This run uses the ASAP7 PDK with modified .lib files. The gates' delay, capacitance and power values were changed, so the results differ from those of the original ASAP7. The other PDK files (.lef, .gds, wire RC) are unchanged.

### src/rtl/loba_acc.sv
`default_nettype none
// ============================================================================
// loba_acc : accumulates LEN unsigned approximate products (or fewer, ending
//            on in_last) into one result presented on a valid/ready output.
// Optional build macro: LOBA_ACC_SAT_EN (clamp on overflow instead of wrap).
// Revision : 1.0
// ============================================================================
module loba_acc #(
  parameter int N     = 16,
  parameter int ACC_W = 40,
  parameter int LEN   = 8,
  localparam int CNT_W = $clog2(LEN + 1)
) (
  input  logic               clk,
  input  logic               rst,
  input  logic               clr,
  input  logic               in_valid,
  output logic               in_ready,
  input  logic [2*N-1:0]     in_p,
  input  logic               in_last,
  output logic               out_valid,
  input  logic               out_ready,
  output logic [ACC_W-1:0]   out_sum,
  output logic [CNT_W-1:0]   out_cnt,
  output logic               out_ovf
);

  typedef enum logic [0:0] {
    ST_ACC  = 1'b0,
    ST_DONE = 1'b1
  } state_t;

  localparam logic [CNT_W-1:0] CNT_LAST = CNT_W'(LEN - 1);

  state_t             state;
  logic [ACC_W-1:0]   acc;
  logic [CNT_W-1:0]   cnt;
  logic               ovf;

  logic [ACC_W:0]     sum_ext;
  logic               carry;
  logic               ovf_next;
  logic [ACC_W-1:0]   acc_next;
  logic [CNT_W-1:0]   cnt_next;
  logic               closes;

  // One extra bit captures the carry out of the accumulator MSB.
  assign sum_ext  = {1'b0, acc} + (ACC_W + 1)'(in_p);
  assign carry    = sum_ext[ACC_W];
  assign ovf_next = ovf | carry;
  assign cnt_next = cnt + CNT_W'(1);
  assign closes   = in_last || (cnt == CNT_LAST);

`ifdef LOBA_ACC_SAT_EN
  // Once overflow is seen the sum pins at all-ones until the group closes.
  assign acc_next = ovf_next ? {ACC_W{1'b1}} : sum_ext[ACC_W-1:0];
`else
  assign acc_next = sum_ext[ACC_W-1:0];
`endif

  assign in_ready = (state == ST_ACC) && !clr && !rst;

  always_ff @(posedge clk) begin
    if (rst) begin
      state     <= ST_ACC;
      acc       <= '0;
      cnt       <= '0;
      ovf       <= 1'b0;
      out_valid <= 1'b0;
      out_sum   <= '0;
      out_cnt   <= '0;
      out_ovf   <= 1'b0;
    end else if (clr) begin
      state     <= ST_ACC;
      acc       <= '0;
      cnt       <= '0;
      ovf       <= 1'b0;
      out_valid <= 1'b0;
    end else begin
      case (state)
        ST_ACC: begin
          if (in_valid) begin
            if (closes) begin
              out_sum   <= acc_next;
              out_cnt   <= cnt_next;
              out_ovf   <= ovf_next;
              out_valid <= 1'b1;
              acc       <= '0;
              cnt       <= '0;
              ovf       <= 1'b0;
              state     <= ST_DONE;
            end else begin
              acc <= acc_next;
              cnt <= cnt_next;
              ovf <= ovf_next;
            end
          end
        end
        ST_DONE: begin
          if (out_ready) begin
            out_valid <= 1'b0;
            state     <= ST_ACC;
          end
        end
        default: begin
          state     <= ST_ACC;
          out_valid <= 1'b0;
        end
      endcase
    end
  end

endmodule
`default_nettype wire

### config.mk
export PLATFORM = asap7
export DESIGN_NAME = loba_acc
export DESIGN_NICKNAME = d
export VERILOG_FILES = /design/src/rtl/loba_acc.sv
export SDC_FILE = /design/constraint.sdc
export NUM_CORES = 1
export LEC_CHECK = 0
export ABC_AREA = 1
export BC_NLDM_LIB_FILES = /design/modified/asap7sc7p5t_AO_RVT_FF_nldm_211120.lib /design/modified/asap7sc7p5t_INVBUF_RVT_FF_nldm_220122.lib /design/modified/asap7sc7p5t_OA_RVT_FF_nldm_211120.lib /design/modified/asap7sc7p5t_SIMPLE_RVT_FF_nldm_211120.lib /design/modified/asap7sc7p5t_SEQ_RVT_FF_nldm_220123.lib
export BUFFER_PORTS_ARGS = -buffer_cell BUFx2_ASAP7_75t_R
export CORE_AREA = 1 1 14.1 14.3
export CORNER = BC
export CTS_BUF_LIST = BUFx4_ASAP7_75t_R
export DETAILED_ROUTE_END_ITERATION = 8
export DIE_AREA = 0 0 15.1 15.3
export HOLD_SLACK_MARGIN = 5.0
export PLACE_DENSITY = 0.94
export SYNTH_ARGS = -nofsm -noshare
export SYNTH_HDL_FRONTEND = slang
export SYNTH_SLANG_ARGS = --single-unit
export TNS_END_PERCENT = 50
### constraint.sdc
# times in ps, capacitances in fF
create_clock -name clk -period 450 [get_ports clk]
set_clock_uncertainty 5 [all_clocks]
set_input_delay 0 -clock clk [delete_from_list [all_inputs] [get_ports clk]]
set_output_delay 0 -clock clk [all_outputs]
set_load 5 [all_outputs]
### asap7_excerpts/config.mk
# Some lines of asap7/config.mk
# A value set with ?= is a default, which the design's own settings replace.
export DONT_USE_CELLS          = *x1p*_ASAP7* *xp*_ASAP7*
export DONT_USE_CELLS          += SDF* ICG*
export PLACE_DENSITY ?= 0.60
export MIN_ROUTING_LAYER       ?= M2
export MIN_CLK_ROUTING_LAYER   ?= M4
export MAX_ROUTING_LAYER       ?= M7
### asap7_excerpts/tech.lef
# Some lines of asap7/lef/asap7_tech_1x_201209.lef
LAYER M2
  TYPE ROUTING ;
  DIRECTION HORIZONTAL ;
  WIDTH 0.018 ;
  PITCH 0.045 0.036 ;
END M2
LAYER M3
  TYPE ROUTING ;
  DIRECTION VERTICAL ;
  PITCH 0.036 ;
  WIDTH 0.018 ;
END M3
LAYER M4
  TYPE ROUTING ;
  DIRECTION HORIZONTAL ;
  PITCH 0.048 ;
  WIDTH 0.024 ;
END M4
LAYER M5
  TYPE ROUTING ;
  DIRECTION VERTICAL ;
  PITCH 0.048 ;
  WIDTH 0.024 ;
END M5
LAYER M6
  TYPE ROUTING ;
  DIRECTION HORIZONTAL ;
  PITCH 0.064 ;
  WIDTH 0.032 ;
END M6
LAYER M7
  TYPE ROUTING ;
  DIRECTION VERTICAL ;
  PITCH 0.064 ;
  WIDTH 0.032 ;
  TYPE ROUTING ;
  DIRECTION VERTICAL ;
END M7
# Some lines of asap7/lef/asap7sc7p5t_28_R_1x_220121a.lef
SITE asap7sc7p5t
  CLASS CORE ;
  SIZE 0.054 BY 0.270 ;
END asap7sc7p5t
### asap7_excerpts/setRC.tcl
# Some lines of asap7/setRC.tcl
# Resistance in kohm and capacitance in fF, per um of wire. Final timing uses extracted values instead.
set_layer_rc -layer M2 -resistance 4.62311E-02 -capacitance 1.84542E-01
set_layer_rc -layer M3 -resistance 3.63251E-02 -capacitance 1.53955E-01
set_layer_rc -layer M4 -resistance 2.03083E-02 -capacitance 1.89434E-01
set_layer_rc -layer M5 -resistance 1.93005E-02 -capacitance 1.71593E-01
set_layer_rc -layer M6 -resistance 1.18619E-02 -capacitance 1.76146E-01
set_layer_rc -layer M7 -resistance 1.25311E-02 -capacitance 1.47030E-01
set_wire_rc -signal -resistance 3.23151E-02 -capacitance 1.73323E-01
set_wire_rc -clock -resistance 5.13971E-02 -capacitance 1.44549E-01
### asap7_excerpts/modified/cells.lib
/* Modified .lib (not the original ASAP7 values) */
/* Excerpt of the modified library that the flow read. Cells: for some kinds of gate, the type with
   the most instances after synthesis of run 1. Some cells of the worst setup path after layout of
   run 1 are included. Delay tables are given for some arcs of that path, cut to the rows and
   columns near its slews and loads. Further tables are examples, with their first few index points
   only. All files have the units and conditions of the first. Everything else is left out. */
/* /design/modified/asap7sc7p5t_AO_RVT_FF_nldm_211120.lib (modified) */
library (asap7sc7p5t_AO_RVT_FF_nldm_211120) {
  delay_model : table_lookup;
  capacitive_load_unit (1,ff);
  leakage_power_unit : "1pW";
  time_unit : "1ps";
  voltage_unit : "1V";
  input_threshold_pct_fall : 50;
  input_threshold_pct_rise : 50;
  nom_voltage : 0.77;
  output_threshold_pct_fall : 50;
  output_threshold_pct_rise : 50;
  slew_lower_threshold_pct_fall : 10;
  slew_lower_threshold_pct_rise : 10;
  slew_upper_threshold_pct_fall : 90;
  slew_upper_threshold_pct_rise : 90;
  lu_table_template (delay_template_7x7_x1) {
    variable_1 : input_net_transition;
    variable_2 : total_output_net_capacitance;
  }
  cell (AO21x1_ASAP7_75t_R) {
    area : 0.08748;
    leakage_power () {
      value : 117.282;
    }
    pin (Y) {
      direction : output;
      function : "(A1 * A2) + (B)";
      max_capacitance : 46.08;
    }
    pin (A1) {
      direction : input;
      capacitance : 0.79981;
      rise_capacitance : 0.79981;
      fall_capacitance : 0.78896;
    }
    pin (A2) {
      direction : input;
      capacitance : 0.818083;
      rise_capacitance : 0.818083;
      fall_capacitance : 0.817861;
    }
    pin (B) {
      direction : input;
      capacitance : 0.818457;
      rise_capacitance : 0.808595;
      fall_capacitance : 0.818457;
    }
  }
  cell (AO21x2_ASAP7_75t_R) {
    area : 0.10206;
    pin (Y) {
      direction : output;
      function : "(A1 * A2) + (B)";
      max_capacitance : 92.16;
      timing () {
        related_pin : "A1";
        timing_sense : positive_unate;
        timing_type : combinational;
        cell_rise (delay_template_7x7_x1) {
          index_1 ("10, 20");
          index_2 ("1.44, 2.88");
          values ( \
            "17.339, 20.0973", \
            "19.2401, 21.9931" \
          );
        }
      }
    }
    pin (A1) {
      direction : input;
      capacitance : 0.799329;
      rise_capacitance : 0.799329;
      fall_capacitance : 0.79065;
    }
    pin (A2) {
      direction : input;
      capacitance : 0.81987;
      rise_capacitance : 0.819772;
      fall_capacitance : 0.81987;
    }
    pin (B) {
      direction : input;
      capacitance : 0.820196;
      rise_capacitance : 0.810915;
      fall_capacitance : 0.820196;
    }
  }
}
/* /design/modified/asap7sc7p5t_INVBUF_RVT_FF_nldm_220122.lib (modified) */
library (asap7sc7p5t_INVBUF_RVT_FF_nldm_211120) {
  lu_table_template (delay_template_7x7_x1) {
    variable_1 : input_net_transition;
    variable_2 : total_output_net_capacitance;
  }
  cell (BUFx2_ASAP7_75t_R) {
    area : 0.0729;
    leakage_power () {
      value : 127.859;
    }
    pin (Y) {
      direction : output;
      function : "A";
      max_capacitance : 92.16;
      timing () {
        related_pin : "A";
        timing_sense : positive_unate;
        timing_type : combinational;
        cell_rise (delay_template_7x7_x1) {
          index_1 ("10, 20, 40");
          index_2 ("1.44, 2.88");
          values ( \
            "24.2937, 28.1924", \
            "28.912, 32.7863", \
            "35.1819, 39.181" \
          );
        }
      }
    }
    pin (A) {
      direction : input;
      capacitance : 0.779007;
      rise_capacitance : 0.779007;
      fall_capacitance : 0.778553;
    }
  }
  cell (INVx1_ASAP7_75t_R) {
    area : 0.04374;
    leakage_power () {
      value : 56.426;
    }
    pin (Y) {
      direction : output;
      function : "!A";
      max_capacitance : 46.08;
    }
    pin (A) {
      direction : input;
      capacitance : 0.854645;
      rise_capacitance : 0.854598;
      fall_capacitance : 0.854645;
    }
  }
  cell (INVx5_ASAP7_75t_R) {
    area : 0.10206;
    pin (Y) {
      direction : output;
      function : "!A";
      max_capacitance : 184.32;
      timing () {
        related_pin : "A";
        timing_sense : negative_unate;
        timing_type : combinational;
        cell_fall (delay_template_7x7_x1) {
          index_1 ("80, 160");
          index_2 ("46.08, 92.16");
          values ( \
            "51.9433, 78.1355", \
            "67.8724, 102.306" \
          );
        }
      }
    }
    pin (A) {
      direction : input;
      capacitance : 4.03552;
      rise_capacitance : 4.03552;
      fall_capacitance : 4.02766;
    }
  }
}
/* /design/modified/asap7sc7p5t_OA_RVT_FF_nldm_211120.lib (modified) */
library (asap7sc7p5t_OA_RVT_FF_nldm_211120) {
  lu_table_template (delay_template_7x7_x1) {
    variable_1 : input_net_transition;
    variable_2 : total_output_net_capacitance;
  }
  cell (OA21x2_ASAP7_75t_R) {
    area : 0.10206;
    leakage_power () {
      value : 139.704;
    }
    pin (Y) {
      direction : output;
      function : "(A1 * B) + (A2 * B)";
      max_capacitance : 92.16;
      timing () {
        related_pin : "A1";
        timing_sense : positive_unate;
        timing_type : combinational;
        cell_rise (delay_template_7x7_x1) {
          index_1 ("5, 10");
          index_2 ("1.44, 2.88");
          values ( \
            "26.8262, 31.1666", \
            "29.3328, 33.6743" \
          );
        }
      }
    }
    pin (A1) {
      direction : input;
      capacitance : 0.729661;
      rise_capacitance : 0.719942;
      fall_capacitance : 0.729661;
    }
    pin (A2) {
      direction : input;
      capacitance : 0.765218;
      rise_capacitance : 0.765218;
      fall_capacitance : 0.765137;
    }
    pin (B) {
      direction : input;
      capacitance : 0.750859;
      rise_capacitance : 0.750859;
      fall_capacitance : 0.742517;
    }
  }
}
/* /design/modified/asap7sc7p5t_SIMPLE_RVT_FF_nldm_211120.lib (modified) */
library (asap7sc7p5t_SIMPLE_RVT_FF_nldm_250407) {
  lu_table_template (delay_template_7x7) {
    variable_1 : input_net_transition;
    variable_2 : total_output_net_capacitance;
  }
  power_lut_template (power_template_7x7) {
    variable_1 : input_transition_time;
    variable_2 : total_output_net_capacitance;
  }
  cell (AND2x2_ASAP7_75t_R) {
    area : 0.08748;
    cell_leakage_power : 137.998;
    leakage_power () {
      value : 137.998;
    }
    pin (Y) {
      direction : output;
      function : "(A * B)";
      max_capacitance : 92.16;
    }
    pin (A) {
      direction : input;
      capacitance : 0.808704;
      rise_capacitance : 0.808704;
      fall_capacitance : 0.792557;
    }
    pin (B) {
      direction : input;
      capacitance : 0.825126;
      rise_capacitance : 0.823879;
      fall_capacitance : 0.825126;
    }
  }
  cell (AND3x4_ASAP7_75t_R) {
    area : 0.20412;
    pin (Y) {
      direction : output;
      function : "(A * B * C)";
      max_capacitance : 184.32;
      timing () {
        related_pin : "A";
        timing_sense : positive_unate;
        timing_type : combinational;
        cell_rise (delay_template_7x7) {
          index_1 ("5, 10, 20, 40");
          index_2 ("23.04, 46.08, 92.16");
          values ( \
            "59.9145, 86.7374, 139.14", \
            "62.2686, 89.0815, 141.485", \
            "66.9582, 93.7531, 146.179", \
            "74.1637, 101.064, 153.498" \
          );
        }
      }
    }
    pin (A) {
      direction : input;
      capacitance : 1.55192;
      rise_capacitance : 1.54902;
      fall_capacitance : 1.55192;
    }
    pin (B) {
      direction : input;
      capacitance : 1.48822;
      rise_capacitance : 1.48822;
      fall_capacitance : 1.44205;
    }
    pin (C) {
      direction : input;
      capacitance : 1.53895;
      rise_capacitance : 1.53895;
      fall_capacitance : 1.4912;
    }
  }
  cell (FAx1_ASAP7_75t_R) {
    area : 0.20412;
    cell_leakage_power : 151.247;
    leakage_power () {
      value : 151.247;
    }
    pin (CON) {
      direction : output;
      function : "(!A * !B) + (!A * !CI) + (!B * !CI)";
      max_capacitance : 46.08;
      timing () {
        related_pin : "A";
        timing_sense : negative_unate;
        timing_type : combinational;
        cell_rise (delay_template_7x7) {
          index_1 ("5, 10");
          index_2 ("0.72, 1.44");
          values ( \
            "16.7149, 21.2129", \
            "18.3265, 22.8397" \
          );
        }
      }
    }
    pin (SN) {
      direction : output;
      function : "(A * B * !CI) + (A * !B * CI) + (!A * B * CI) + (!A * !B * !CI)";
      max_capacitance : 46.08;
    }
    pin (A) {
      direction : input;
      capacitance : 2.90146;
      rise_capacitance : 2.90146;
      fall_capacitance : 2.89879;
    }
    pin (B) {
      direction : input;
      capacitance : 3.18361;
      rise_capacitance : 3.17897;
      fall_capacitance : 3.18361;
    }
    pin (CI) {
      direction : input;
      capacitance : 2.34483;
      rise_capacitance : 2.34164;
      fall_capacitance : 2.34483;
    }
  }
  cell (NAND2x1_ASAP7_75t_R) {
    area : 0.08748;
    cell_leakage_power : 116.106;
    leakage_power () {
      value : 116.106;
    }
    pin (Y) {
      direction : output;
      function : "(!A) + (!B)";
      max_capacitance : 46.08;
      timing () {
        related_pin : "A";
        timing_sense : negative_unate;
        timing_type : combinational;
        cell_rise (delay_template_7x7) {
          index_1 ("5, 10, 20");
          index_2 ("0.72, 1.44");
          values ( \
            "10.2365, 12.8795", \
            "12.4001, 15.0588", \
            "16.2285, 19.392" \
          );
        }
      }
    }
    pin (A) {
      direction : input;
      capacitance : 1.08977;
      rise_capacitance : 1.08977;
      fall_capacitance : 1.05576;
    }
    pin (B) {
      direction : input;
      capacitance : 1.09136;
      rise_capacitance : 1.08973;
      fall_capacitance : 1.09136;
    }
  }
  cell (NOR2x1_ASAP7_75t_R) {
    area : 0.08748;
    cell_leakage_power : 61.4697;
    leakage_power () {
      value : 61.4697;
    }
    pin (Y) {
      direction : output;
      function : "(!A * !B)";
      max_capacitance : 46.08;
      internal_power () {
        related_pin : "B";
        rise_power (power_template_7x7) {
          index_1 ("5, 10, 20");
          index_2 ("0.72, 1.44, 2.88");
          values ( \
            "0.507016, 0.518733, 0.528157", \
            "0.493989, 0.503706, 0.516511", \
            "0.491687, 0.496617, 0.504784" \
          );
        }
      }
    }
    pin (A) {
      direction : input;
      capacitance : 1.45985;
      rise_capacitance : 1.41069;
      fall_capacitance : 1.45985;
    }
    pin (B) {
      direction : input;
      capacitance : 1.47961;
      rise_capacitance : 1.47961;
      fall_capacitance : 1.47699;
    }
  }
  cell (NOR2x2_ASAP7_75t_R) {
    area : 0.1458;
    pin (Y) {
      direction : output;
      function : "(!A * !B)";
      max_capacitance : 92.16;
      timing () {
        related_pin : "A";
        timing_sense : negative_unate;
        timing_type : combinational;
        cell_rise (delay_template_7x7) {
          index_1 ("20, 40, 80, 160");
          index_2 ("2.88, 5.76");
          values ( \
            "12.6883, 17.1443", \
            "15.4761, 20.8093", \
            "19.128, 25.8922", \
            "23.5434, 32.6035" \
          );
        }
      }
    }
    pin (A) {
      direction : input;
      capacitance : 2.82514;
      rise_capacitance : 2.73197;
      fall_capacitance : 2.82514;
    }
    pin (B) {
      direction : input;
      capacitance : 2.98362;
      rise_capacitance : 2.98362;
      fall_capacitance : 2.97796;
    }
  }
  cell (OR4x1_ASAP7_75t_R) {
    area : 0.10206;
    cell_leakage_power : 111.996;
    leakage_power () {
      value : 111.996;
    }
    pin (Y) {
      direction : output;
      function : "(A) + (B) + (C) + (D)";
      max_capacitance : 46.08;
      timing () {
        related_pin : "A";
        timing_sense : positive_unate;
        timing_type : combinational;
        cell_rise (delay_template_7x7) {
          index_1 ("5, 10");
          index_2 ("0.72, 1.44, 2.88");
          values ( \
            "12.6871, 15.3066, 20.2193", \
            "14.4998, 17.1225, 22.0496" \
          );
        }
      }
    }
    pin (A) {
      direction : input;
      capacitance : 0.722623;
      rise_capacitance : 0.722623;
      fall_capacitance : 0.720918;
    }
    pin (B) {
      direction : input;
      capacitance : 0.67501;
      rise_capacitance : 0.662358;
      fall_capacitance : 0.67501;
    }
    pin (C) {
      direction : input;
      capacitance : 0.673567;
      rise_capacitance : 0.659633;
      fall_capacitance : 0.673567;
    }
    pin (D) {
      direction : input;
      capacitance : 0.693487;
      rise_capacitance : 0.678337;
      fall_capacitance : 0.693487;
    }
  }
  cell (XOR2x2_ASAP7_75t_R) {
    area : 0.16038;
    cell_leakage_power : 276.01;
    leakage_power () {
      value : 276.01;
    }
    pin (Y) {
      direction : output;
      function : "(A * !B) + (!A * B)";
      max_capacitance : 92.16;
      timing () {
        related_pin : "A";
        timing_sense : non_unate;
        timing_type : combinational;
        cell_rise (delay_template_7x7) {
          index_1 ("5, 10");
          index_2 ("1.44, 2.88");
          values ( \
            "23.0015, 25.5757", \
            "24.4626, 27.0409" \
          );
        }
      }
      internal_power () {
        related_pin : "B";
        rise_power (power_template_7x7) {
          index_1 ("5, 10, 20");
          index_2 ("1.44, 2.88");
          values ( \
            "0.761366, 0.769318", \
            "0.754157, 0.763715", \
            "0.750073, 0.75904" \
          );
        }
      }
    }
    pin (A) {
      direction : input;
      capacitance : 1.36428;
      rise_capacitance : 1.25865;
      fall_capacitance : 1.36428;
    }
    pin (B) {
      direction : input;
      capacitance : 1.48198;
      rise_capacitance : 1.48198;
      fall_capacitance : 1.47302;
    }
  }
}
/* /design/modified/asap7sc7p5t_SEQ_RVT_FF_nldm_220123.lib (modified) */
library (asap7sc7p5t_SEQ_RVT_FF_nldm_220123) {
  lu_table_template (delay_template_7x7) {
    variable_1 : input_net_transition;
    variable_2 : total_output_net_capacitance;
  }
  power_lut_template (passive_power_template_7x1) {
    variable_1 : input_transition_time;
  }
  cell (DFFHQNx1_ASAP7_75t_R) {
    area : 0.2916;
    leakage_power () {
      value : 235.089;
    }
    pin (QN) {
      direction : output;
      function : "IQN";
      max_capacitance : 46.08;
      timing () {
        related_pin : "CLK";
        timing_sense : non_unate;
        timing_type : rising_edge;
        cell_fall (delay_template_7x7) {
          index_1 ("20, 40, 80, 160");
          index_2 ("2.88, 5.76, 11.52");
          values ( \
            "70.9976, 84.7335, 107.663", \
            "77.0734, 90.8091, 113.722", \
            "85.088, 98.8359, 121.724", \
            "95.5025, 109.256, 132.174" \
          );
        }
      }
    }
    pin (CLK) {
      direction : input;
      capacitance : 0.767355;
      rise_capacitance : 0.76065;
      fall_capacitance : 0.767355;
      internal_power () {
        when : "(!D * !QN)";
        fall_power (passive_power_template_7x1) {
          index_1 ("5, 10, 20");
          values ( \
            "0.46716, 0.463389, 0.460033" \
          );
        }
      }
    }
    pin (D) {
      direction : input;
      capacitance : 0.913384;
      rise_capacitance : 0.913384;
      fall_capacitance : 0.910306;
    }
    ff (IQN,IQNN) {
      clocked_on : "CLK";
      next_state : "!D";
    }
  }
}
The following results are with the modified .lib, not the original.
Use of the excerpt's cells after synthesis of run 1
{"cell": "INVx1", "count": 170, "area_um2": 7.436}
{"cell": "NOR2x1", "count": 146, "area_um2": 12.772}
{"cell": "DFFHQNx1", "count": 92, "area_um2": 26.827}
{"cell": "AO21x1", "count": 86, "area_um2": 7.523}
{"cell": "OA21x2", "count": 65, "area_um2": 6.634}
{"cell": "NAND2x1", "count": 50, "area_um2": 4.374}
{"cell": "XOR2x2", "count": 49, "area_um2": 7.859}
{"cell": "AND2x2", "count": 42, "area_um2": 3.674}
{"cell": "BUFx2", "count": 15, "area_um2": 1.094}
{"cell": "AO21x2", "count": 8, "area_um2": 0.816}
{"cell": "NOR2x2", "count": 5, "area_um2": 0.729}
{"cell": "AND3x4", "count": 1, "area_um2": 0.204}
{"cell": "FAx1", "count": 1, "area_um2": 0.204}
{"cell": "OR4x1", "count": 1, "area_um2": 0.102}
{"cell": "other types (22)", "count": 175, "area_um2": 22.103}
{"cell": "all cells", "count": 906, "area_um2": 102.352}

Worst setup path after layout of run 1, arc by arc
Extracted parasitics: loads include the wires, and delays are computed at the effective capacitance, not at the whole load.
{"block": "layout_launch", "path_kind": "register -> register", "launch_clock_arrival_ps": 97.1}
{"cell": "DFFHQNx1", "arc": "CLK->QN", "edge_in_out": "rise->fall", "wire_delay_in_ps": 0.0, "in_slew_ps": 45.4, "fanout": 5, "output_load_fF": 7.01, "arc_delay_ps": 96.7, "out_arrival_ps": 193.8}
{"cell": "NOR2x2", "arc": "A->Y", "edge_in_out": "fall->rise", "wire_delay_in_ps": 0.4, "in_slew_ps": 70.6, "fanout": 2, "output_load_fF": 2.99, "arc_delay_ps": 18.5, "out_arrival_ps": 212.7}
{"cell": "AND2x4", "arc": "A->Y", "edge_in_out": "rise->rise", "wire_delay_in_ps": 0.2, "in_slew_ps": 24.4, "fanout": 4, "output_load_fF": 4.43, "arc_delay_ps": 31.7, "out_arrival_ps": 244.6}
{"cell": "AO21x2", "arc": "A1->Y", "edge_in_out": "rise->rise", "wire_delay_in_ps": 0.3, "in_slew_ps": 19.2, "fanout": 2, "output_load_fF": 2.57, "arc_delay_ps": 21.2, "out_arrival_ps": 266.1}
{"cell": "AND3x4", "arc": "A->Y", "edge_in_out": "rise->rise", "wire_delay_in_ps": 0.1, "in_slew_ps": 13.5, "fanout": 32, "output_load_fF": 32.58, "arc_delay_ps": 69.3, "out_arrival_ps": 335.5}
{"cell": "INVx5", "arc": "A->Y", "edge_in_out": "rise->fall", "wire_delay_in_ps": 5.9, "in_slew_ps": 102.8, "fanout": 58, "output_load_fF": 62.45, "arc_delay_ps": 61.2, "out_arrival_ps": 402.7}
{"cell": "AO21x1", "arc": "A1->Y", "edge_in_out": "fall->fall", "wire_delay_in_ps": 4.4, "in_slew_ps": 104.2, "fanout": 1, "output_load_fF": 0.93, "arc_delay_ps": 35.1, "out_arrival_ps": 442.2}
{"cell": "BUFx2", "arc": "A->Y", "edge_in_out": "fall->fall", "wire_delay_in_ps": 0.1, "in_slew_ps": 11.1, "fanout": 1, "output_load_fF": 1.79, "arc_delay_ps": 26.8, "out_arrival_ps": 469.1}
{"cell": "AOI21x1", "arc": "B->Y", "edge_in_out": "fall->rise", "wire_delay_in_ps": 0.2, "in_slew_ps": 13.5, "fanout": 1, "output_load_fF": 0.90, "arc_delay_ps": 11.3, "out_arrival_ps": 480.7}
{"cell": "BUFx2", "arc": "A->Y", "edge_in_out": "rise->rise", "wire_delay_in_ps": 0.1, "in_slew_ps": 22.3, "fanout": 1, "output_load_fF": 1.11, "arc_delay_ps": 28.7, "out_arrival_ps": 509.5}
{"block": "layout_capture", "arrival_time_ps": 509.6, "required_time_ps": 526.2, "setup_slack_ps": 16.7}

The following results are with the modified .lib, not the original.
==> results by group, run 1 <==
Logic synthesis
  – XOR/XNOR share of the synthesized area: 11.9%
  – Mapped Cells: 906
  – Ys async rst share: 0%
  – Post-synthesis simple-gate area fraction: 25.2%
  – Compound-Gate Fraction of Synth Area: 25.5%
  – Avg Inst Size Synth: 0.113 um2
  – Synth Register Bits: 92
  – Largest family of logic cells by synthesized area: compound AO/OA/AOI/OAI gates
  – Synth top cells by count: 170 x INVx1, 146 x NOR2x1, 92 x DFFHQNx1
  – Cell area after synthesis: 102 um2
  – Synth top area share: 26.2%
  – Cell with the most instances after synthesis: INVx1
  – Count of cell types in the netlist: 36
  – Synthesis Warnings: 1
  – Adder-cell share of the synthesized area: 0.328%
  – Synth top area cells: DFFHQNx1 26%, NOR2x1 12%, XOR2x2 7.7%
  – Sequential element share of the synthesized area: 26.2%
  – Syn nets: 945
  – Synth Flop Type: DFFHQNx1
  – Yosys top cell by area: DFFHQNx1

Timing
  – Crit share post-route: 96.3%
  – Final Max Slew Viols: 0
  – Minimum clock period after layout: 433 ps
  – Final hold viol count: 0
  – Slew @ Worst Pin: 205 ps
  – Slew HR: 35.9%
  – Final Setup Violations: 0
  – RSZ-0062 raised after global routing: false
  – Setup TNS: 0 ps
  – Worst setup slack after layout: 16.7 ps
  – Fmax: 2310 MHz

Run
  – Max cap viols: 0

Worst hold path
  – Worst min-delay path class: in2reg

Cells and area
  – Share of layout cells above drive strength 1: 39.3%
  – Ant diodes: 0
  – Synthesis-to-finish area growth: 14.9%
  – Non-Filler Instances: 1172
  – Fin nets: 1110
  – Fill cells: 795

Drt
  – Number of remaining DRC errors: 0
  – Detailed-route via count: 7799
  – Vias per cell: 6.65
  – Drt pass-1 iters: 4
  – Max layer used: M5
  – Remaining antenna violation count after routing: 0
  – M2 Routed Length: 756 um
  – Routed len/inst: 1.79 um
  – Wire length on M4: 266 um
  – M3 Wirelength: 1.02 mm
  – Final WL: 2.10 mm
  – DR iter-0 viols: 134

Floorplanning
  – Die H: 15.3 um
  – Initial Util: 60.4%
  – Core box area: 169 um2
  – Row cnt: 48
  – Ports: 85
  – Die W: 15.1 um
  – Die area: 231 um2

CTS
  – CTS Sinks: 92
  – H-tree Lvls: 3
  – CTS buffer count: 9
  – Root buffer cell: BUFx4
  – Clock-pin slew on the worst setup and hold paths: 46 ps
  – CTS tree: done
  – Clock tree buffer depth: 2
  – Worst skew pair latency: 98 ps
  – Post-CTS Setup Inserts: 0

Power and ir drop
  – Sequential cell fraction of total power: 34.1%
  – Leak Pwr: 119 nW
  – Power Dens Cells: 5360 nW/um2
  – Combinational share of power: 32.8%
  – NetSw: 0.301 mW
  – Net Sw Frac: 47.7%
  – Share of total power in the clock network: 33.1%
  – Worst vdd ir: 2.25 mV
  – Cell-internal power: 0.329 mW

Setup path
  – CP endpoint: out_ovf
  – Crit path kind: reg2reg
  – Worst reg-to-reg setup slack: 17 ps
  – Crit. End Element: flop
  – WP data arrival: 510 ps
  – Worst Path Required: 526 ps
  – RR Endpoint: out_ovf
  – CP Launch Type: flop
  – R2R cell count: 9
  – Critical path startpoint: cnt[0]
  – Reg-to-reg critical path startpoint: cnt[0]
  – CP max FO: 58

Global route
  – First-pass GRT wire length: 3.34 mm
  – Maximum number of pins on one net before global-route repair: 59
  – Gr ovfl total: 0
  – Tot GR Track Use: 11.3%
  – Vias in the first global route: 7193

Placement
  – Cell total after placement: 1065
  – GPL Wtd Cong: 0.607
  – Post-DP HPWL: 1.61 mm
  – Port bufs: 84
  – Pre-CTS WS: 52.3 ps

Outcome
  – Status: completed
==> flip-flops by register name, indices dropped and copies added (netlist names) <==
signal	cells
cnt	4
state	1
out_valid	1
out_sum	40
acc	40
ovf	1
out_ovf	1
out_cnt	4
==> power groups by stage <==
stage	logic, mW	registers, mW	clock network (mW)
after floorplan	0.160	0.220	0
after global placement	0.188	0.221	0
after detailed placement	0.190	0.221	0
after CTS	0.205	0.214	0.208
after global routing	0.214	0.215	0.219
final	0.206	0.215	0.209
==> cell usage in the layout (no fill, tap or decap), types with 4 or more instances in the layout <==
master,instances
AND2x4,5
NOR2x1,146
INVx2,14
XNOR2x2,26
XOR2x2,49
AND3x1,10
AOI22x1,9
NAND3x1,4
NAND2x1,50
NAND2x2,9
DFFHQNx1,92
BUFx2,175
BUFx4,10
AO21x1,86
NOR2x2,5
AOI21x1,55
OA21x2,65
BUFx3,4
AO21x2,8
AO22x1,20
AND2x2,42
INVx1,170
OAI21x1,4
==> metrics by stage <==
step | util, % | hold slack, ps | total power, mW | area, um2
2_1_floorplan | - | 1.10 | 0.380 | 102
3_3_place_gp | 64.4 | 40.0 | 0.409 | 109
3_5_place_dp | 64.4 | 39.8 | 0.411 | 109
4_1_cts | 69.4 | 6.95 | 0.628 | 118
5_1_grt | 69.4 | 6.84 | 0.648 | 118
6_report | 69.4 | 8.85 | 0.630 | 118
==> layer usage <==
| metal | GRT usage, % | vias to the layer above |
|---|---|---|
| M7 | 0 | - |
| M6 | 0 | 0 |
| M5 | 3.01 | 0 |
| M4 | 2.05 | 64 |
| M3 | 23.2 | 508 |
| M2 | 26.2 | 4089 |
| M1 | - | 3138 |
==> worst min-delay path by stage <==
stage | start | to | slack, ps | cells after the start
2_1_floorplan | rst | out_sum[25] | 1 | 2
3_3_place_gp | out_ready | state | 40 | 3
3_5_place_dp | out_ready | state | 40 | 3
4_1_cts | in_p[22] | acc[22] | 7 | 8
5_1_grt | in_last | ovf | 7 | 6
6_report | in_p[0] | out_sum[1] | 9 | 7
==> cells by family after synthesis <==
family,Yosys count
adder cells (fa/ha/maj),2
flip-flops,92
AO/OA/AOI/OAI,249
XOR/XNOR,76
buffers and inverters,211
AND/OR/NAND/NOR,276
==> final cells by class <==
cell class	count	area, um2	area share, %
multi-input cells	603	64.5	54.8
repair buffers	181	13.4	11.4
flip-flops and latches	92	26.8	22.8
clock buffers	10	1.02	0.868
well taps	96	2.80	2.38
inverters	184	8.30	7.06
clock inverters	6	0.758	0.645
==> timing repair <==
action | 4_1_cts | 5_1_grt
setup endpoints to repair | 0 | 1
gates resized for setup | 0 | 1
endpoints found under the hold margin | 84 | 0
hold buffers | 91 | 0
==> worst max-delay path, cell delays in order (launching register included) <==
cell and delay [ps]:
DFFHQNx1 97, NOR2x2 18, AND2x4 32, AO21x2 21, AND3x4 69, INVx5 61, AO21x1 35, BUFx2 27
AOI21x1 11, BUFx2 29
(Power assumes the default switching activity.)
==> inputs of run 2 (changes only) <==
--- a/config.mk
+++ b/config.mk
@@ -8,13 +8,14 @@
 export ABC_AREA = 1
 export BC_NLDM_LIB_FILES = /design/modified/asap7sc7p5t_AO_RVT_FF_nldm_211120.lib /design/modified/asap7sc7p5t_INVBUF_RVT_FF_nldm_220122.lib /design/modified/asap7sc7p5t_OA_RVT_FF_nldm_211120.lib /design/modified/asap7sc7p5t_SIMPLE_RVT_FF_nldm_211120.lib /design/modified/asap7sc7p5t_SEQ_RVT_FF_nldm_220123.lib
 export BUFFER_PORTS_ARGS = -buffer_cell BUFx2_ASAP7_75t_R
-export CORE_AREA = 1 1 14.1 14.3
+export CORE_AREA = 1.2 1.2 14.3 14.5
 export CORNER = BC
 export CTS_BUF_LIST = BUFx4_ASAP7_75t_R
 export DETAILED_ROUTE_END_ITERATION = 8
-export DIE_AREA = 0 0 15.1 15.3
+export DIE_AREA = 0 0 15.5 15.7
 export HOLD_SLACK_MARGIN = 5.0
 export PLACE_DENSITY = 0.94
+export RECOVER_POWER = 50
 export SYNTH_ARGS = -nofsm -noshare
 export SYNTH_HDL_FRONTEND = slang
 export SYNTH_SLANG_ARGS = --single-unit
The following results are with the modified .lib, not the original.
==> run 2 against run 1 <==
Die area increased by 5.3%. Largest power group unchanged. Sequential share of layout area hardly changed. Flip-flop and latch count did not move. Critical path type unchanged. Largest cell class unchanged.
==> results by group, run 2 (synthesized netlist as in run 1, its figures left out) <==
CTS
  – Root buffer cell: BUFx4
  – H-tree Lvls: 3
  – CTS tree: done
  – Clock tree buffer depth: 2
  – Clock-pin slew on the worst setup and hold paths: 46 ps
  – CTS buffer count: 9
  – Worst skew pair latency: 99 ps
  – Post-CTS Setup Inserts: 0
  – CTS Sinks: 92

Global route
  – Maximum number of pins on one net before global-route repair: 59
  – Tot GR Track Use: 10.8%
  – First-pass GRT wire length: 3.44 mm
  – Gr ovfl total: 0
  – Vias in the first global route: 7488

Setup path
  – Critical path's top delay family: simple AND/OR/NAND/NOR gates
  – CP Launch Type: flop
  – Crit. End Element: flop
  – CP max stage delay: 96 ps
  – CP bufs+invs: 3
  – Worst path most repeated cell: BUFx2
  – Worst path slowest cell: DFFHQNx1
  – CP max FO: 58
  – WP data arrival: 515 ps
  – Crit path cell chain: NOR2x2 > AND2x4 > AO21x2 > AND3x4 > INVx5 > AO21x1 > BUFx2 > AOI21x1 > BUFx2
  – Worst Path Required: 526 ps
  – Crit path kind: reg2reg

Cells and area
  – Ant diodes: 0
  – Commonest non-fill, non-tap cells in the layout: 181 x BUFx2, 170 x INVx1, 146 x NOR2x1
  – Biggest regs: acc: 40 flops, out_sum: 40 flops
  – Synthesis-to-finish area growth: 15.0%
  – Fin nets: 1114
  – Non-Filler Instances: 1176
  – Share of layout cells above drive strength 1: 39.4%
  – Most common cell after layout, fill and taps aside: BUFx2
  – Fill cells: 807

Drt
  – Detailed-route via count: 7773
  – Drt pass-1 iters: 4
  – Remaining antenna violation count after routing: 0
  – DR iter-0 viols: 145
  – Vias per cell: 6.61
  – Number of remaining DRC errors: 0
  – Routed len/inst: 1.80 um
  – Final WL: 2.12 mm

Timing
  – Final Setup Violations: 0
  – Final Max Slew Viols: 0
  – Minimum clock period after layout: 438 ps
  – Hold_ws: 8.12 ps
  – RSZ-0062 raised after global routing: false
  – Final hold viol count: 0
  – Fmax: 2280 MHz
  – Setup TNS: 0 ps
  – Crit share post-route: 97.4%
  – Slew HR: 34.5%
  – Slew @ Worst Pin: 210 ps

Floorplanning
  – Core box area: 169 um2
  – Ports: 85
  – Die W: 15.5 um
  – Row cnt: 48
  – Initial Util: 60.7%
  – Die area: 243 um2
  – Die H: 15.7 um

Power and ir drop
  – Leak Pwr: 119 nW
  – Overall power: 0.630 mW
  – Power Dens Cells: 5350 nW/um2
  – Worst vdd ir: 2.05 mV

Placement
  – GPL Wtd Cong: 0.615
  – Port bufs: 84
  – Post-DP HPWL: 1.60 mm
  – Cell total after placement: 1065

Worst hold path
  – Worst min-delay path class: in2reg

Run
  – Max cap viols: 0

Outcome
  – Status: completed
run 2: cell count changes in the layout (fill, tap and decap cells not counted), sizes merged:
| cell | before | now |
|---|---|---|
| BUF | 191 | 195 |
run 2: path summary, 6_finish.rpt:
path	start	depth (start not counted)	to	slack, ps
worst min register to register	out_sum[27]	2	out_sum[27]	69
worst max register to register	cnt[0]	9	out_ovf	12
worst min-delay path	in_p[22]	8	acc[22]	8
worst max-delay path	cnt[0]	9	out_ovf	12
run 2: layer usage:
| layer | global-route usage, % | share of wire (%) | routed length, um | up-vias |
|---|---|---|---|---|
| M1 | - | - | - | 3146 |
| M2 | 24.6 | 36 | 771 | 4012 |
| M3 | 21.8 | 47 | 1010 | 530 |
| M4 | 2.54 | 13 | 269 | 85 |
| M5 | 3.44 | 3.5 | 75 | 0 |
| M6 | 0 | 0 | 0 | 0 |
| M7 | 0 | 0 | 0 | - |
run 2: where the power goes:
part           total (mW)  switching (mW)  internal (mW)  leakage, nW
clock               0.208           0.156         0.0518         1.85
sequential          0.214         0.00789          0.207         23.5
combinational       0.207           0.136         0.0710         93.7
total               0.630           0.300          0.329          119
run 2: stage by stage:
stage,cell area [um2],utilization (%),setup WS (ps)
detailed placement,109,64.7,50.6
CTS,118,69.9,10.2
floorplan,102,-,72.8
global route,118,69.8,2.46
global placement,109,64.7,53.9
finish,118,69.8,11.6
run 2: layout make-up:
cell class,instances,area [um2],share of cell area [%]
Multi-Input combinational cell,603,64.4,54.7
Sequential cell,92,26.8,22.8
Timing Repair Buffer,185,13.6,11.6
Inverter,184,8.30,7.05
Tap cell,96,2.80,2.38
Clock buffer,10,1.02,0.867
Clock inverter,6,0.758,0.644
run 2: what timing repair did:
item	CTS	global route
hold endpoints to repair	82	0
resized for setup	0	1
setup endpoints to repair	0	1
hold buffers	95	0
run 2: worst min-delay path, stage by stage:
cell and delay, ps:
BUFx2 17, BUFx2 24, BUFx2 25, XNOR2x2 20, INVx2 9, XOR2x2 21
AOI21x1 10, NOR2x1 8
==> inputs of run 3 (changes only) <==
--- a/config.mk
+++ b/config.mk
@@ -5,7 +5,6 @@
 export SDC_FILE = /design/constraint.sdc
 export NUM_CORES = 1
 export LEC_CHECK = 0
-export ABC_AREA = 1
 export BC_NLDM_LIB_FILES = /design/modified/asap7sc7p5t_AO_RVT_FF_nldm_211120.lib /design/modified/asap7sc7p5t_INVBUF_RVT_FF_nldm_220122.lib /design/modified/asap7sc7p5t_OA_RVT_FF_nldm_211120.lib /design/modified/asap7sc7p5t_SIMPLE_RVT_FF_nldm_211120.lib /design/modified/asap7sc7p5t_SEQ_RVT_FF_nldm_220123.lib
 export BUFFER_PORTS_ARGS = -buffer_cell BUFx2_ASAP7_75t_R
 export CORE_AREA = 1.2 1.2 14.3 14.5
The following results are with the modified .lib, not the original.
==> run 3 against run 2 <==
The flow now finishes with violations (setup timing). Final area rose by 3.0%. Clock power barely moved. Count of clock-buffer cells in the layout did not move. Cell count fell by 2.3%. Register-to-register slack got worse by 37 ps. Highest routed layer unchanged.
==> results by group, run 3 <==
Worst hold path
  – Worst min-delay path class: in2reg

Power and ir drop
  – Worst vdd ir: 2.74 mV
  – Share of total power in the clock network: 32.9%
  – Power Dens Cells: 5250 nW/um2
  – Cell-internal power: 0.338 mW
  – Sequential cell fraction of total power: 34.1%
  – Net Sw Frac: 46.9%
  – Leak Pwr: 130 nW
  – Overall power: 0.637 mW
  – NetSw: 0.299 mW
  – Combinational share of power: 33.0%

Logic synthesis
  – Cell with the most instances after synthesis: INVx1
  – Synth top cells by count: 105 x INVx1, 97 x AND2x2, 92 x DFFHQNx1
  – Avg Inst Size Synth: 0.120 um2
  – Mapped Cells: 858
  – Synth Flop Type: DFFHQNx1
  – Synth Register Bits: 92
  – Synth top area cells: DFFHQNx1 26%, XNOR2x2 8.9%, AND2x2 8.2%
  – Synthesis Warnings: 1
  – Cell area after synthesis: 103 um2
  – Sequential element share of the synthesized area: 26.0%
  – Count of cell types in the netlist: 48
  – Synth top area share: 26.0%
  – Syn nets: 897
  – Yosys top cell by area: DFFHQNx1
  – Ys async rst share: 0%

Drt
  – M2 Routed Length: 799 um
  – Wire length on M4: 256 um
  – Drt pass-1 iters: 4
  – Routed len/inst: 2.14 um
  – M3 Wirelength: 1.31 mm
  – Remaining antenna violation count after routing: 0
  – Detailed-route via count: 8698
  – Final WL: 2.46 mm
  – DR iter-0 viols: 261
  – Vias per cell: 7.57
  – Number of remaining DRC errors: 0

Setup path
  – Worst path slowest cell: DFFHQNx1
  – CP max stage delay: 74 ps
  – WP data arrival: 551 ps
  – Crit path cell chain: INVx1 > AND2x4 > FAx1 > INVx1 > MAJx2 > AO221x2 > AND3x4 > AO32x1 > OA211x2 > AO21x2 > BUFx6f > XNOR2x2 > AOI21x1
  – Crit. End Element: flop
  – Worst path most repeated cell: INVx1
  – Crit path kind: reg2reg
  – Critical path's top delay family: compound AO/OA/AOI/OAI gates
  – Worst Path Required: 525 ps
  – CP bufs+invs: 3
  – CP Launch Type: flop
  – CP max FO: 6

Timing
  – Minimum clock period after layout: 476 ps
  – Worst setup slack after layout: -25.8 ps
  – Fmax: 2100 MHz
  – Crit share post-route: 106%
  – Final hold viol count: 0
  – RSZ-0062 raised after global routing: true
  – Slew @ Worst Pin: 222 ps
  – Final Setup Violations: 12
  – Final Max Slew Viols: 0
  – Hold_ws: 8.73 ps
  – Slew HR: 30.6%

Run
  – Max cap viols: 0

CTS
  – Root buffer cell: BUFx4
  – Clock-pin slew on the worst setup and hold paths: 45 ps
  – CTS tree: done
  – CTS Sinks: 92
  – CTS buffer count: 9
  – Clock tree buffer depth: 2
  – H-tree Lvls: 3
  – Worst skew pair latency: 99 ps

Outcome
  – Status: finished, violations left
  – Failing checks: setup timing

Global route
  – Maximum number of pins on one net before global-route repair: 35
  – Gr ovfl total: 0
  – Vias in the first global route: 8157
  – M3 Usage GRT: 27.1%
  – M4 GRT Util: 3.10%
  – Most Crowded Layer GR: M3
  – First-pass GRT wire length: 3.84 mm
  – Tot GR Track Use: 12.0%
  – M2 usage: 23.8%

Cells and area
  – Share of layout cells above drive strength 1: 50.8%
  – Finished Core Util: 71.9%
  – Commonest non-fill, non-tap cells in the layout: 184 x BUFx2, 105 x INVx1, 97 x AND2x2
  – Non-Filler Instances: 1149
  – Ant diodes: 0
  – Biggest regs: acc: 40 flops, out_sum: 40 flops
  – Fin nets: 1087
  – Synthesis-to-finish area growth: 17.7%
  – Most common cell after layout, fill and taps aside: BUFx2

Floorplanning
  – Die W: 15.5 um
  – Die area: 243 um2
  – Core box area: 169 um2
  – Initial Util: 61.1%
  – Ports: 85
  – Die H: 15.7 um
  – Row cnt: 48

Placement
  – Port bufs: 84
  – Cell total after placement: 1028
  – GPL Wtd Cong: 0.599
  – Post-DP HPWL: 1.74 mm
  – Pre-CTS WS: -17.0 ps
==> run 3: cell types whose count changed in the layout (fill, tap and decap cells not counted), sizes merged, moves of 29 or more <==
cell / previous run / this run
AO21: 94 / 56
OA211: 1 / 37
AOI21: 55 / 15
OR3: 0 / 48
INV: 189 / 114
OA21: 65 / 36
NOR2: 151 / 31
AND2: 47 / 100
XOR2: 49 / 9
XNOR2: 27 / 57
BUF: 195 / 224
==> run 3: cell families after synthesis <==
family / synth area share, %
and+or+nand+nor: 27.9
AOI/OAI and AO/OA: 26.7
buffers and inverters: 7.68
DFF: 26.0
xor gates and xnor gates: 10.3
adders and majority gates: 1.47
==> run 3: area by class of cell <==
type | count | area (um2)
fill | 788 | 47.4
clock inverter | 6 | 0.948
sequential | 92 | 26.8
tap | 96 | 2.80
multi-input combinational | 621 | 68.5
inverter | 110 | 4.90
timing repair buffer | 214 | 16.2
clock buffer | 10 | 1.02
==> run 3: power by group through the flow <==
stage	Combinational [mW]	Clock [mW]	Sequential, mW
floorplan	0.153	0	0.223
global placement	0.187	0	0.224
detailed placement	0.189	0	0.224
CTS	0.207	0.209	0.217
global route	0.216	0.218	0.218
finish	0.210	0.210	0.217
==> run 3: worst reg2reg max path, stage by stage, from the launching register on <==
cell and delay (ps):
DFFHQNx1 74, INVx1 19, AND2x4 36, FAx1 30
INVx1 14, MAJx2 28, AO221x2 34, AND3x4 39
AO32x1 27, OA211x2 53, AO21x2 39, BUFx6f 32
XNOR2x2 20, AOI21x1 10
==> run 3: metal layers <==
| layer | share of wire [%] | vias to the layer above |
|---|---|---|
| M4 | 10 | 87 |
| M5 | 3.7 | 0 |
| M1 | - | 3361 |
| M2 | 32 | 4661 |
| M3 | 53 | 589 |
| M6 | 0 | 0 |
| M7 | 0 | - |
==> run 3: repair_timing <==
item	CTS	global route
pin swaps	6	14
setup buffers	4	5
resized for setup	2	3
endpoints found under the setup margin	7	17
endpoints found under the hold margin	83	0
hold buffers	96	0
==> run 3: path summary, 6_finish.rpt <==
path | from | endpoint | slack, ps | depth (start not counted)
max reg2reg | acc[0] | out_sum[34] | -26 | 13
min | in_valid | ovf | 9 | 6
min reg2reg | ovf | ovf | 57 | 1
max | acc[0] | out_sum[34] | -26 | 13
==> run 3: stage by stage <==
step,TNS [ps],instance area [um2]
after CTS,-37.5,121
after detailed placement,-41.1,112
after global routing,-203,121
after global placement,-14.9,112
final,-149,121
after floorplan,-44.8,103
